[config.mk]
export PLATFORM = asap7
export DESIGN_NAME = msk_hpc3_rnd_feeder
export DESIGN_NICKNAME = d
export VERILOG_FILES = /design/src/rtl/msk_hpc3_rnd_feeder_pkg.sv /design/src/rtl/msk_lfsr31_lane.sv /design/src/rtl/msk_hpc3_rnd_feeder.sv
export SDC_FILE = /design/constraint.sdc
export NUM_CORES = 1
export LEC_CHECK = 0
export ABC_CLOCK_PERIOD_IN_PS = 370
export BUFFER_PORTS_ARGS = -buffer_cell BUFx2_ASAP7_75t_R
export CAP_MARGIN = 10
export CORE_UTILIZATION = 40
export CORNER = TC
export DETAILED_ROUTE_END_ITERATION = 12
export GPL_TIMING_DRIVEN = 0
export PLACE_DENSITY_LB_ADDON = 0.12
export SLEW_MARGIN = 30
export SYNTH_ARGS = -nofsm -noshare
export SYNTH_HDL_FRONTEND = slang
export SYNTH_SLANG_ARGS = --single-unit
[constraint.sdc]
# times in ps, capacitances in fF
create_clock -name clk -period 370 [get_ports clk]
set_clock_uncertainty 5 [all_clocks]
set_input_delay 37 -clock clk [delete_from_list [all_inputs] [get_ports clk]]
set_output_delay 37 -clock clk [all_outputs]
set_load 0.5 [all_outputs]
[src/rtl/msk_hpc3_rnd_feeder_pkg.sv]
// Shared HPC3 definitions: FSM encoding, LFSR geometry and the fresh-randomness
// count d*(d-1) that a column of HPC3 gadgets consumes per cycle.
package msk_hpc3_rnd_feeder_pkg;

  typedef enum logic [1:0] {
    ST_IDLE = 2'd0,
    ST_SEED = 2'd1,
    ST_WARM = 2'd2,
    ST_RUN  = 2'd3
  } fsm_state_t;

  localparam int LFSR_W = 31;
  localparam int TAP_HI = 30;
  localparam int TAP_LO = 27;
  localparam int SEED_W = 32;
  localparam int CNT_W  = 16;

  function automatic int hpc3_rnd_bits(input int shares);
    return shares * (shares - 1);
  endfunction

endpackage

[src/rtl/msk_lfsr31_lane.sv]
// One 31-bit Fibonacci LFSR lane (x^31 + x^28 + 1); load wins over step and an
// all-zero load value is replaced by 1 so the lane can never lock up.
module msk_lfsr31_lane
  import msk_hpc3_rnd_feeder_pkg::*;
(
  input  logic              clk,
  input  logic              rst,
  input  logic              load,
  input  logic [LFSR_W-1:0] load_val,
  input  logic              step,
  output logic              out_bit
);

  logic [LFSR_W-1:0] s;

  always_ff @(posedge clk) begin
    if (rst) begin
      s <= '0;
    end else if (load) begin
      s <= (load_val == '0) ? LFSR_W'(1) : load_val;
    end else if (step) begin
      s <= {s[LFSR_W-2:0], s[TAP_HI] ^ s[TAP_LO]};
    end
  end

  assign out_bit = s[LFSR_W-1];

endmodule

[src/rtl/msk_hpc3_rnd_feeder.sv]
// Fresh-randomness feeder for a column of HPC3 gadgets: seeds d*(d-1) LFSR lanes,
// warms them up, then serves one never-repeated word per rnd handshake.
module msk_hpc3_rnd_feeder
  import msk_hpc3_rnd_feeder_pkg::*;
#(
  parameter int d    = 2,
  parameter int WARM = 64
) (
  input  logic                   clk,
  input  logic                   rst,
  input  logic [SEED_W-1:0]      seed,
  input  logic                   seed_valid,
  output logic                   seed_ready,
  input  logic                   reseed,
  output logic [d*(d-1)-1:0]     rnd,
  output logic                   rnd_valid,
  input  logic                   rnd_ready,
  output logic                   busy,
  output logic [1:0]             state
);

  localparam int NL    = hpc3_rnd_bits(d);
  localparam int IDX_W = (NL > 1) ? $clog2(NL) : 1;

  // Handshakes: a transfer happens on a rising edge where valid & ready are both
  // high; valid never depends combinationally on ready, and data is held until taken.
  fsm_state_t        st;
  logic [IDX_W-1:0]  idx;
  logic [CNT_W-1:0]  cnt;
  logic              seed_ready_q;
  logic              rnd_valid_q;
  logic              busy_q;
  logic [NL-1:0]     lane_bits;
  logic              seed_fire;
  logic              rnd_fire;
  logic              lane_step;
  logic              last_beat;
  logic              unused_seed_msb;

  assign seed_fire       = seed_ready_q & seed_valid;
  assign rnd_fire        = rnd_valid_q & rnd_ready;
  assign lane_step       = (st == ST_WARM) | rnd_fire;
  assign last_beat       = seed_fire && (idx == IDX_W'(NL - 1));
  assign unused_seed_msb = seed[SEED_W-1];

  always_ff @(posedge clk) begin
    if (rst) begin
      st           <= ST_IDLE;
      idx          <= '0;
      cnt          <= '0;
      seed_ready_q <= 1'b0;
      rnd_valid_q  <= 1'b0;
      busy_q       <= 1'b0;
    end else begin
      case (st)
        ST_IDLE: begin
          if (reseed | seed_valid) begin
            st           <= ST_SEED;
            seed_ready_q <= 1'b1;
            busy_q       <= 1'b1;
          end
        end
        ST_SEED: begin
          if (reseed) begin
            idx <= '0;
          end else if (last_beat) begin
            idx          <= '0;
            cnt          <= '0;
            st           <= ST_WARM;
            seed_ready_q <= 1'b0;
          end else if (seed_fire) begin
            idx <= idx + IDX_W'(1);
          end
        end
        ST_WARM, ST_RUN: begin
          if (reseed) begin
            st           <= ST_SEED;
            idx          <= '0;
            cnt          <= '0;
            seed_ready_q <= 1'b1;
            busy_q       <= 1'b1;
            rnd_valid_q  <= 1'b0;
          end else if (st == ST_WARM) begin
            // The edge that completes the WARM-th step is the edge that raises rnd_valid.
            if (cnt == CNT_W'(WARM - 1)) begin
              st          <= ST_RUN;
              cnt         <= '0;
              busy_q      <= 1'b0;
              rnd_valid_q <= 1'b1;
            end else begin
              cnt <= cnt + CNT_W'(1);
            end
          end
        end
        default: st <= ST_IDLE;
      endcase
    end
  end

  for (genvar k = 0; k < NL; k++) begin : g_lane
    msk_lfsr31_lane u_lane (
      .clk      (clk),
      .rst      (rst),
      .load     (seed_fire && (idx == IDX_W'(k))),
      .load_val (seed[LFSR_W-1:0]),
      .step     (lane_step),
      .out_bit  (lane_bits[k])
    );
  end

  assign rnd        = rnd_valid_q ? lane_bits : '0;
  assign rnd_valid  = rnd_valid_q;
  assign seed_ready = seed_ready_q;
  assign busy       = busy_q;
  assign state      = st;

endmodule

; Yosys cells after proc, flatten, opt, wreduce, memory -nomap -nowiden
; Cells that the tools add are included.
[op_classes]
mux = 36
n_bitwise = 7
eq_ne = 11
reduce_logical = 17
addsub = 2
[ops]
columns = cell, n
row1 = 31-bit 2-to-1 mux, 5
row2 = 16-bit 2-to-1 mux, 5
row3 = 16-bit case mux with 2 select lines, 1
row4 = 31-bit logical NOT, 1
row5 = 16-bit by 1-bit adder with 16-bit output (second input constant), 1
row6 = 16-bit by 6-bit equality test with 1-bit output (second input constant), 1
row7 = 1-bit 2-to-1 mux, 14
row8 = 2-bit 2-to-1 mux, 7
row9 = 4-bit AND reduction, 3
row10 = 2-bit nonzero test, 6
row11 = 2-bit != test (second input constant), 3
row12 = 3-bit != test (second input constant), 2
row13 = 2-bit case mux with 3 select lines, 1
row14 = 3-bit AND reduction, 2
row15 = 5-bit AND reduction, 1
row16 = 2-bit equality test (second input constant), 2
row17 = 4-bit by 3-bit != test with 1-bit output (second input constant), 1
row18 = 1-bit case mux with 2 select lines, 2
row19 = 1-bit case mux with 3 select lines, 1
row20 = 1-bit AND, 2
row21 = 2-bit by 1-bit equality test with 1-bit output (second input constant), 1
row22 = 1-bit logical AND, 2
row23 = 2-bit logical NOT, 1
row24 = 2-bit by 1-bit != test with 1-bit output (second input constant), 1
row25 = 5 further kinds, 7
[word_totals]
word_cells = 81
ff_bits = 84
output_inout_bits = 7

; Logic depth before layout (Yosys ltp)
; Gate-level depths: netlist of run 1.
[depth]
depth_word = 5
mapped_depth = 8
mapped_depth_nobuf = 5

; Hierarchy
; A second synthesis of run 1 with hierarchy kept.
[unflattened]
cells_unflattened = 571
area_unflattened_um2 = 70.013
[modules_own_cells]
columns = module, n_inst, seq_area_each_um2, cells_per_inst, area_per_inst_um2
row1 = msk_lfsr31_lane, 2, 9.040, 213, 25.690
row2 = msk_hpc3_rnd_feeder, 1, 6.415, 145, 18.633

; Worst setup path before layout of run 1
; Ideal clock, no wire load.
[synth_path]
path_type = reg2reg
startpoint = register st[0], in the netlist state[0]
endpoint = register cnt[10]
setup_ps = 16.7
path_slack_ps = 85.6
path_stages_with_launch = 7
period_less_slack_ps = 284.4
arrival_time_ps = 262.7
path_cell_list = DFFHQNx1 -> OR2x6 -> OR5x2 -> AO21x1 -> BUFx3 -> XOR2x2 -> AND2x2
[synth_via]
elab_chain_cells = 4
elab_cells_between_ends = 10
classes_between = eq/ne: 6 / mux: 1 / reduce/logical: 3
[synth_lines]
columns = element, line
row1 = start: declaration, msk_hpc3_rnd_feeder.sv:27  ; fsm_state_t st;
row2 = start signal: assignment, msk_hpc3_rnd_feeder.sv:48  ; st <= ST_IDLE;
row3 = start signal: assignment, msk_hpc3_rnd_feeder.sv:58  ; st <= ST_SEED;
row4 = start signal: assignment, msk_hpc3_rnd_feeder.sv:69  ; st <= ST_WARM;
row5 = 2-bit equality test (on tied branches), "msk_hpc3_rnd_feeder.sv:55, msk_hpc3_rnd_feeder.sv:83"
row6 = 2-bit OR reduction, msk_hpc3_rnd_feeder.sv:55  ; case (st)
row7 = 3-bit != test (no source line) or 2-bit nonzero test (tied branches), n/a
row8 = 4-bit AND reduction (no source line), n/a
row9 = end signal: assignment, msk_hpc3_rnd_feeder.sv:91  ; cnt <= cnt + CNT_W'(1);
row10 = end: declaration, msk_hpc3_rnd_feeder.sv:29  ; logic [CNT_W-1:0] cnt;
; Several ways; a longest one is shown, not always the timed one.
; A chain may end at the register's enable or synchronous reset.

; Worst setup path after layout of run 1
[layout_path]
startpoint = register st[0], in the netlist state[0]
endpoint = register cnt[2]
; The elaborated chain is that of the path after synthesis.

==> flow_summary.json, run 1 <==
{
  "synth_warnings": 1,
  "drv_slew": 0,
  "synth_fa_ha_area_share_pct": 0,
  "std_cell_rows": 47,
  "grt_pass1_wl_um": 2250,
  "numCtsBuffers": 9,
  "setup_ws_ps": 67.8,
  "peakVddDrop_uv": 2730,
  "synth_area_per_cell_sq_um": 0.122,
  "power_density_mw_per_mm2": 7500,
  "synth_compound_area_share_pct": 26.5,
  "viasPerCell": 6.93,
  "rsz0062_at_grt": "no",
  "io_buffers": 40,
  "start_util_pct": 40.7,
  "drc": 0,
  "ys_types": 34,
  "htreeDepth": 3,
  "antenna_left": 0,
  "wl_per_cell_um": 2.01,
  "endpoint_kind": "flop",
  "final_util_pct": 45.8,
  "power.leakage_nw": 81.2,
  "period_needed_ps": 302,
  "grt_overflow": 0,
  "synthFlopType": "DFFHQNx1",
  "cts_sinks": 84,
  "synth_fp_nets": 582,
  "startpoint_type": "flop",
  "final.setup.tns_ps": 0,
  "hold_ws_ps": 4.36,
  "ctsResizeCount": 0,
  "place_hpwl_um": 1020,
  "synth_comb_area_leader": "compound AO/OA/AOI/OAI gates",
  "ys_ff_latch": 84,
  "final-setup-viol-count": 0,
  "worst_pin_slew_ps": 66.8,
  "clockBufferDepth": 2,
  "synth_area_leaders": "DFFHQNx1, OA211x2, OA21x2, AND2x2, NAND2x1",
  "place.gp.congestion": 0.548,
  "ys_top_cells_by_count": "DFFHQNx1, INVx1, OA211x2",
  "wl_m2_um": 621,
  "syn_area_sq_um": 66.4,
  "yosys.area.top_type_share_pct": 36.9,
  "required_ps": 420,
  "status": "complete, no violations",
  "post-route-period-util_pct": 81.7,
  "synthSimpleGateAreaFrac_pct": 25.1,
  "wl_um": 1400,
  "synth_cells": 545,
  "clk_pin_slew_ps": 28,
  "slew_headroom_pct": 79.1,
  "cp.arrival_ps": 352,
  "m4WireLength_um": 91,
  "dr.pass1.iters": 4,
  "crit_fanout": 8,
  "drive_gt1_share_pct": 52.3,
  "worstSkewPairLatency_ps": 66,
  "fmax_ghz": 3.31,
  "hold_viol_final": 0,
  "hold_class": "input pin to flop",
  "core_sq_um": 163,
  "grt_util_all_layers_pct": 7.91,
  "die_x_um": 14.9,
  "grt_max_degree": 15,
  "path_class": "flop to flop",
  "dieArea_sq_um": 222,
  "antennaDiodeCount": 0,
  "nets": 636,
  "cts_setup_buffers": 0,
  "cap_violations": 0,
  "die_y_um": 14.9,
  "synth_xor_area_share_pct": 1.69,
  "cts_tree": "built",
  "m3_length_um": 657,
  "first_global_vias": 4498,
  "area_growth_pct": 12.5,
  "hold_buffers": 3,
  "cts_root_buf": "BUFx4",
  "num_vias": 4838,
  "synth_top_cell_by_area": "DFFHQNx1",
  "drtIter0Drc": 140,
  "pre_cts_ws_ps": 69.8,
  "yosys.cell_count.top_type": "DFFHQNx1",
  "top_layer": "M5",
  "seq_area_frac_synth_pct": 36.9,
  "async_reset_ff_share_pct": 0,
  "ioPinCount": 44
}
per-stage QoR:
step	power, W	cells	area, sq um
5_1_grt	0.000575	698	74.7
3_5_place_dp	0.000350	679	72.1
2_1_floorplan	0.000334	545	66.4
3_3_place_gp	0.000350	679	72.1
4_1_cts	0.000564	698	74.7
6_report	0.000560	698	74.7
registers in the layout, indices dropped and copies added, names as in the netlist:
signal           count
g_lane.u_lane.s     62
busy                 1
seed_ready           1
state                2
idx                  1
rnd_valid            1
cnt                 16
final timing paths:
check,start,end,slack [ps],cells after the start
min reg2reg,rnd_valid$_SDFFE_PP0P_,rnd_valid$_SDFFE_PP0P_,61,1
min,rst,g_lane[1].u_lane.s[0]$_SDFFE_PP0P_,4,3
max reg2reg,state[0]$_SDFFE_PP0P_,cnt[2]$_SDFFE_PP0P_,68,6
max,state[0]$_SDFFE_PP0P_,cnt[2]$_SDFFE_PP0P_,68,6
per-layer routing:
metal / up-vias / global-route usage (%)
M7: - / 0
M6: 0 / 0
M5: 0 / 2.27
M4: 32 / 1.96
M3: 217 / 15.3
M2: 2659 / 19.0
M1: 1930 / -
area by class of cell:
type | count | area (sq um)
fillers | 846 | 88.4
multi-input cells | 347 | 35.4
flip-flops and latches | 84 | 24.5
inverters | 75 | 3.30
plain buffers | 39 | 3.22
repair buffers | 43 | 3.13
well taps | 94 | 2.74
clock buffers | 13 | 2.20
clock inverters | 3 | 0.219
placed cells by master (no fill, tap or decap):
cell,n
AOI211x1,2
AO22x1,1
INVx1,74
BUFx2,68
NAND3x1,2
OR2x2,4
OA21x2,66
INVx3,3
AND2x4,1
OAI21x1,11
AND2x2,66
OR3x1,14
AO21x1,5
AO32x1,1
BUFx24,2
BUFx6f,3
OA22x2,1
OA31x2,1
AOI21x1,2
NOR3x1,1
NAND2x1,64
AND4x1,3
BUFx3,11
OAI22x1,1
XOR2x2,6
OA211x2,67
DFFHQNx1,84
AND3x1,7
NOR2x1,4
OR4x1,8
OR5x2,1
BUFx10,2
OR2x6,1
AND4x2,2
XNOR2x2,1
OR5x1,4
INVx2,1
BUFx4,9
critical path, cell delays in order, from the launching register on:
cell and delay [ps]:
DFFHQNx1 70, OR2x6 37, OR5x2 70, AO21x1 29, BUFx3 25, XOR2x2 36, AND2x2 19
where the power goes:
group / total, W / switching [W] / internal, W
combinational: 0.0000556 / 0.0000268 / 0.0000288
sequential: 0.000283 / 0.00000555 / 0.000277
clock: 0.000222 / 0.0000985 / 0.000123
total: 0.000560 / 0.000131 / 0.000429
cells by family (layout without fill, tap and decap cells):
| family | Yosys count | after routing |
|---|---|---|
| flip-flops | 84 | 84 |
| XOR/XNOR | 7 | 7 |
| AO/OA/AOI/OAI | 158 | 158 |
| buffers and inverters | 114 | 173 |
| AND/OR/NAND/NOR | 182 | 182 |
(Power assumes the default switching activity.)
==> run 2, diff against run 1 <==
--- a/config.mk
+++ b/config.mk
@@ -5,7 +5,7 @@
 export SDC_FILE = /design/constraint.sdc
 export NUM_CORES = 1
 export LEC_CHECK = 0
-export ABC_CLOCK_PERIOD_IN_PS = 370
+export ABC_CLOCK_PERIOD_IN_PS = 280
 export BUFFER_PORTS_ARGS = -buffer_cell BUFx2_ASAP7_75t_R
 export CAP_MARGIN = 10
 export CORE_UTILIZATION = 40
==> constraint.sdc (replaced) <==
# times in ps, capacitances in fF
create_clock -name clk -period 280 [get_ports clk]
set_clock_uncertainty 5 [all_clocks]
set_input_delay 28 -clock clk [delete_from_list [all_inputs] [get_ports clk]]
set_output_delay 28 -clock clk [all_outputs]
set_load 0.5 [all_outputs]
==> run 2 against run 1 <==
Against the previous run:
- first-iteration DRC count is 9.3% higher
- critical path depth unchanged
- sequential share of layout area is 1.2 points lower
- sequential power is 32% higher
- non-clock buffer count increased by 41
- power increased by 27%
- wire length grew 3.2%
- register-to-register slack lost 68 ps
- clock power grew 16%
- sequential cell count unchanged
- combinational power increased by 49%
- hold slack lost 1.1 ps
- largest cell class unchanged
==> flow_summary.json, run 2 (synthesized netlist as in run 1, its figures left out) <==
{
  "status": "complete, no violations",
  "hold_viol_final": 0,
  "m3_length_um": 693,
  "hold_ws_ps": 3.27,
  "antennaDiodeCount": 0,
  "worstSkewPairLatency_ps": 66,
  "required_ps": 329,
  "hold_class": "input pin to flop",
  "grt_pass1_wl_um": 2330,
  "antenna_left": 0,
  "ioPinCount": 44,
  "crit_fanout": 7,
  "cts_tree": "built",
  "crit_chain": "OR2x6, OR5x2, AO21x1, BUFx3, XOR2x2, AND2x2",
  "cap_violations": 0,
  "crit_start": "state[0]$_SDFFE_PP0P_",
  "wl_um": 1450,
  "n_fill_cell": 889,
  "drive_gt1_share_pct": 55.5,
  "crit_family": "simple AND/OR/NAND/NOR gates",
  "wl_per_cell_um": 1.96,
  "drtIter0Drc": 153,
  "endpoint_kind": "flop",
  "grt_overflow": 0,
  "cts_root_buf": "BUFx4",
  "fmax_ghz": 3.57,
  "crit_slowest_cell": "OR5x2",
  "rsz0062_at_grt": "yes",
  "wl_m2_um": 629,
  "cp.buffers_inverters": 1,
  "worst-path-stages": 6,
  "clk_pin_slew_ps": 26,
  "largest_register_ffs": 62,
  "peakVddDrop_uv": 2640,
  "grt_max_degree": 14,
  "final-setup-viol-count": 0,
  "die_y_um": 14.9,
  "cpPeakStageDelay_ps": 63,
  "r2r-end": "cnt[2]$_SDFFE_PP0P_",
  "io_buffers": 40,
  "die_x_um": 14.9,
  "final.setup.tns_ps": 0,
  "grt_util_all_layers_pct": 8.14,
  "core_sq_um": 163,
  "reg2reg_depth": 6,
  "timing.critical_path.to": "cnt[2]$_SDFFE_PP0P_",
  "htreeDepth": 3,
  "rrSetupSlack_ps": 0.02,
  "m4WireLength_um": 87,
  "worst_pin_slew_ps": 65.2,
  "dieArea_sq_um": 222,
  "dr.pass1.iters": 4,
  "largest_register": "g_lane.u_lane.s",
  "cts_sinks": 84,
  "final_common_cell": "BUFx2",
  "std_cell_rows": 47,
  "slew_headroom_pct": 79.6,
  "path_class": "flop to flop",
  "post-route-period-util_pct": 100,
  "area_growth_pct": 16.9,
  "nets": 677,
  "cp.arrival_ps": 329,
  "clockBufferDepth": 2,
  "viasPerCell": 6.73,
  "layout_common_cells": "BUFx2, DFFHQNx1, INVx1",
  "power.leakage_nw": 85.1,
  "startpoint_type": "flop",
  "power_density_mw_per_mm2": 9180,
  "first_global_vias": 4731,
  "drc": 0,
  "num_vias": 4971,
  "numCtsBuffers": 9,
  "start_util_pct": 40.7,
  "r2r-start": "state[0]$_SDFFE_PP0P_",
  "drv_slew": 0,
  "period_needed_ps": 280,
  "place.gp.congestion": 0.558,
  "place_hpwl_um": 1020
}
run 2: cell count changes in the layout (fill, tap and decap cells not counted), sizes merged:
| cell | change |
|---|---|
| BUF | +43 |
| INV | -2 |
run 2: worst min-delay path: stages:
cell,delay [ps]
BUFx2,15
INVx1,8
OA21x2,22
AOI211x1,16
run 2: metrics by stage:
step                power [W]  area, sq um  setup slack [ps]  util, %  cells
global placement     0.000462         72.1             -14.6     44.2    679
CTS                  0.000716         76.4             -1.16     46.9    726
finish               0.000713         77.7            0.0228     47.6    739
detailed placement   0.000462         72.1             -15.1     44.2    679
floorplan            0.000441         66.4             0.553        -    545
global route         0.000734         77.7             -5.46     47.6    739
run 2: layout make-up:
cell class	count	area, sq um	area share, %
Clock inverter	1	0.0729	0.0939
Buffer	39	3.40	4.37
Inverter	75	3.30	4.24
Timing Repair Buffer	84	6.27	8.07
Sequential cell	84	24.5	31.5
Clock buffer	15	1.97	2.53
Tap cell	94	2.74	3.53
Multi-Input combinational cell	347	35.4	45.6
run 2: worst min-delay path by stage:
stage | start | endpoint | slack [ps] | depth (start not counted)
CTS | seed[15] | g_lane[1].u_lane.s[15]$_SDFFE_PP0P_ | 0.04 | 3
detailed placement | reseed | state[1]$_SDFFE_PP0P_ | 50 | 3
global route | seed[13] | g_lane[1].u_lane.s[13]$_SDFFE_PP0P_ | 0.1 | 3
floorplan | rst | busy$_SDFFE_PP0P_ | 45 | 2
global placement | reseed | state[1]$_SDFFE_PP0P_ | 49 | 3
finish | seed[0] | g_lane[1].u_lane.s[0]$_SDFFE_PP0P_ | 3 | 4
run 2: layer usage:
metal	vias up	track usage, %	part of all wire (%)
M7	-	0	0
M3	216	16.0	48
M5	0	2.53	2.5
M2	2707	19.3	43
M1	2012	-	-
M4	36	1.69	6.0
M6	0	0	0
run 2: timing repair:
action,in CTS,in global routing
pin swaps,1,7
resized for setup,0,6
setup buffers,5,5
hold buffers,26,8
endpoints found under the setup margin,17,72
endpoints found under the hold margin,41,11
run 2: power breakdown:
| group | total [W] | switching (W) | internal, W |
|---|---|---|---|
| Sequential | 0.000374 | 0.00000706 | 0.000367 |
| Clock | 0.000257 | 0.000125 | 0.000132 |
| Combinational | 0.0000826 | 0.0000378 | 0.0000447 |
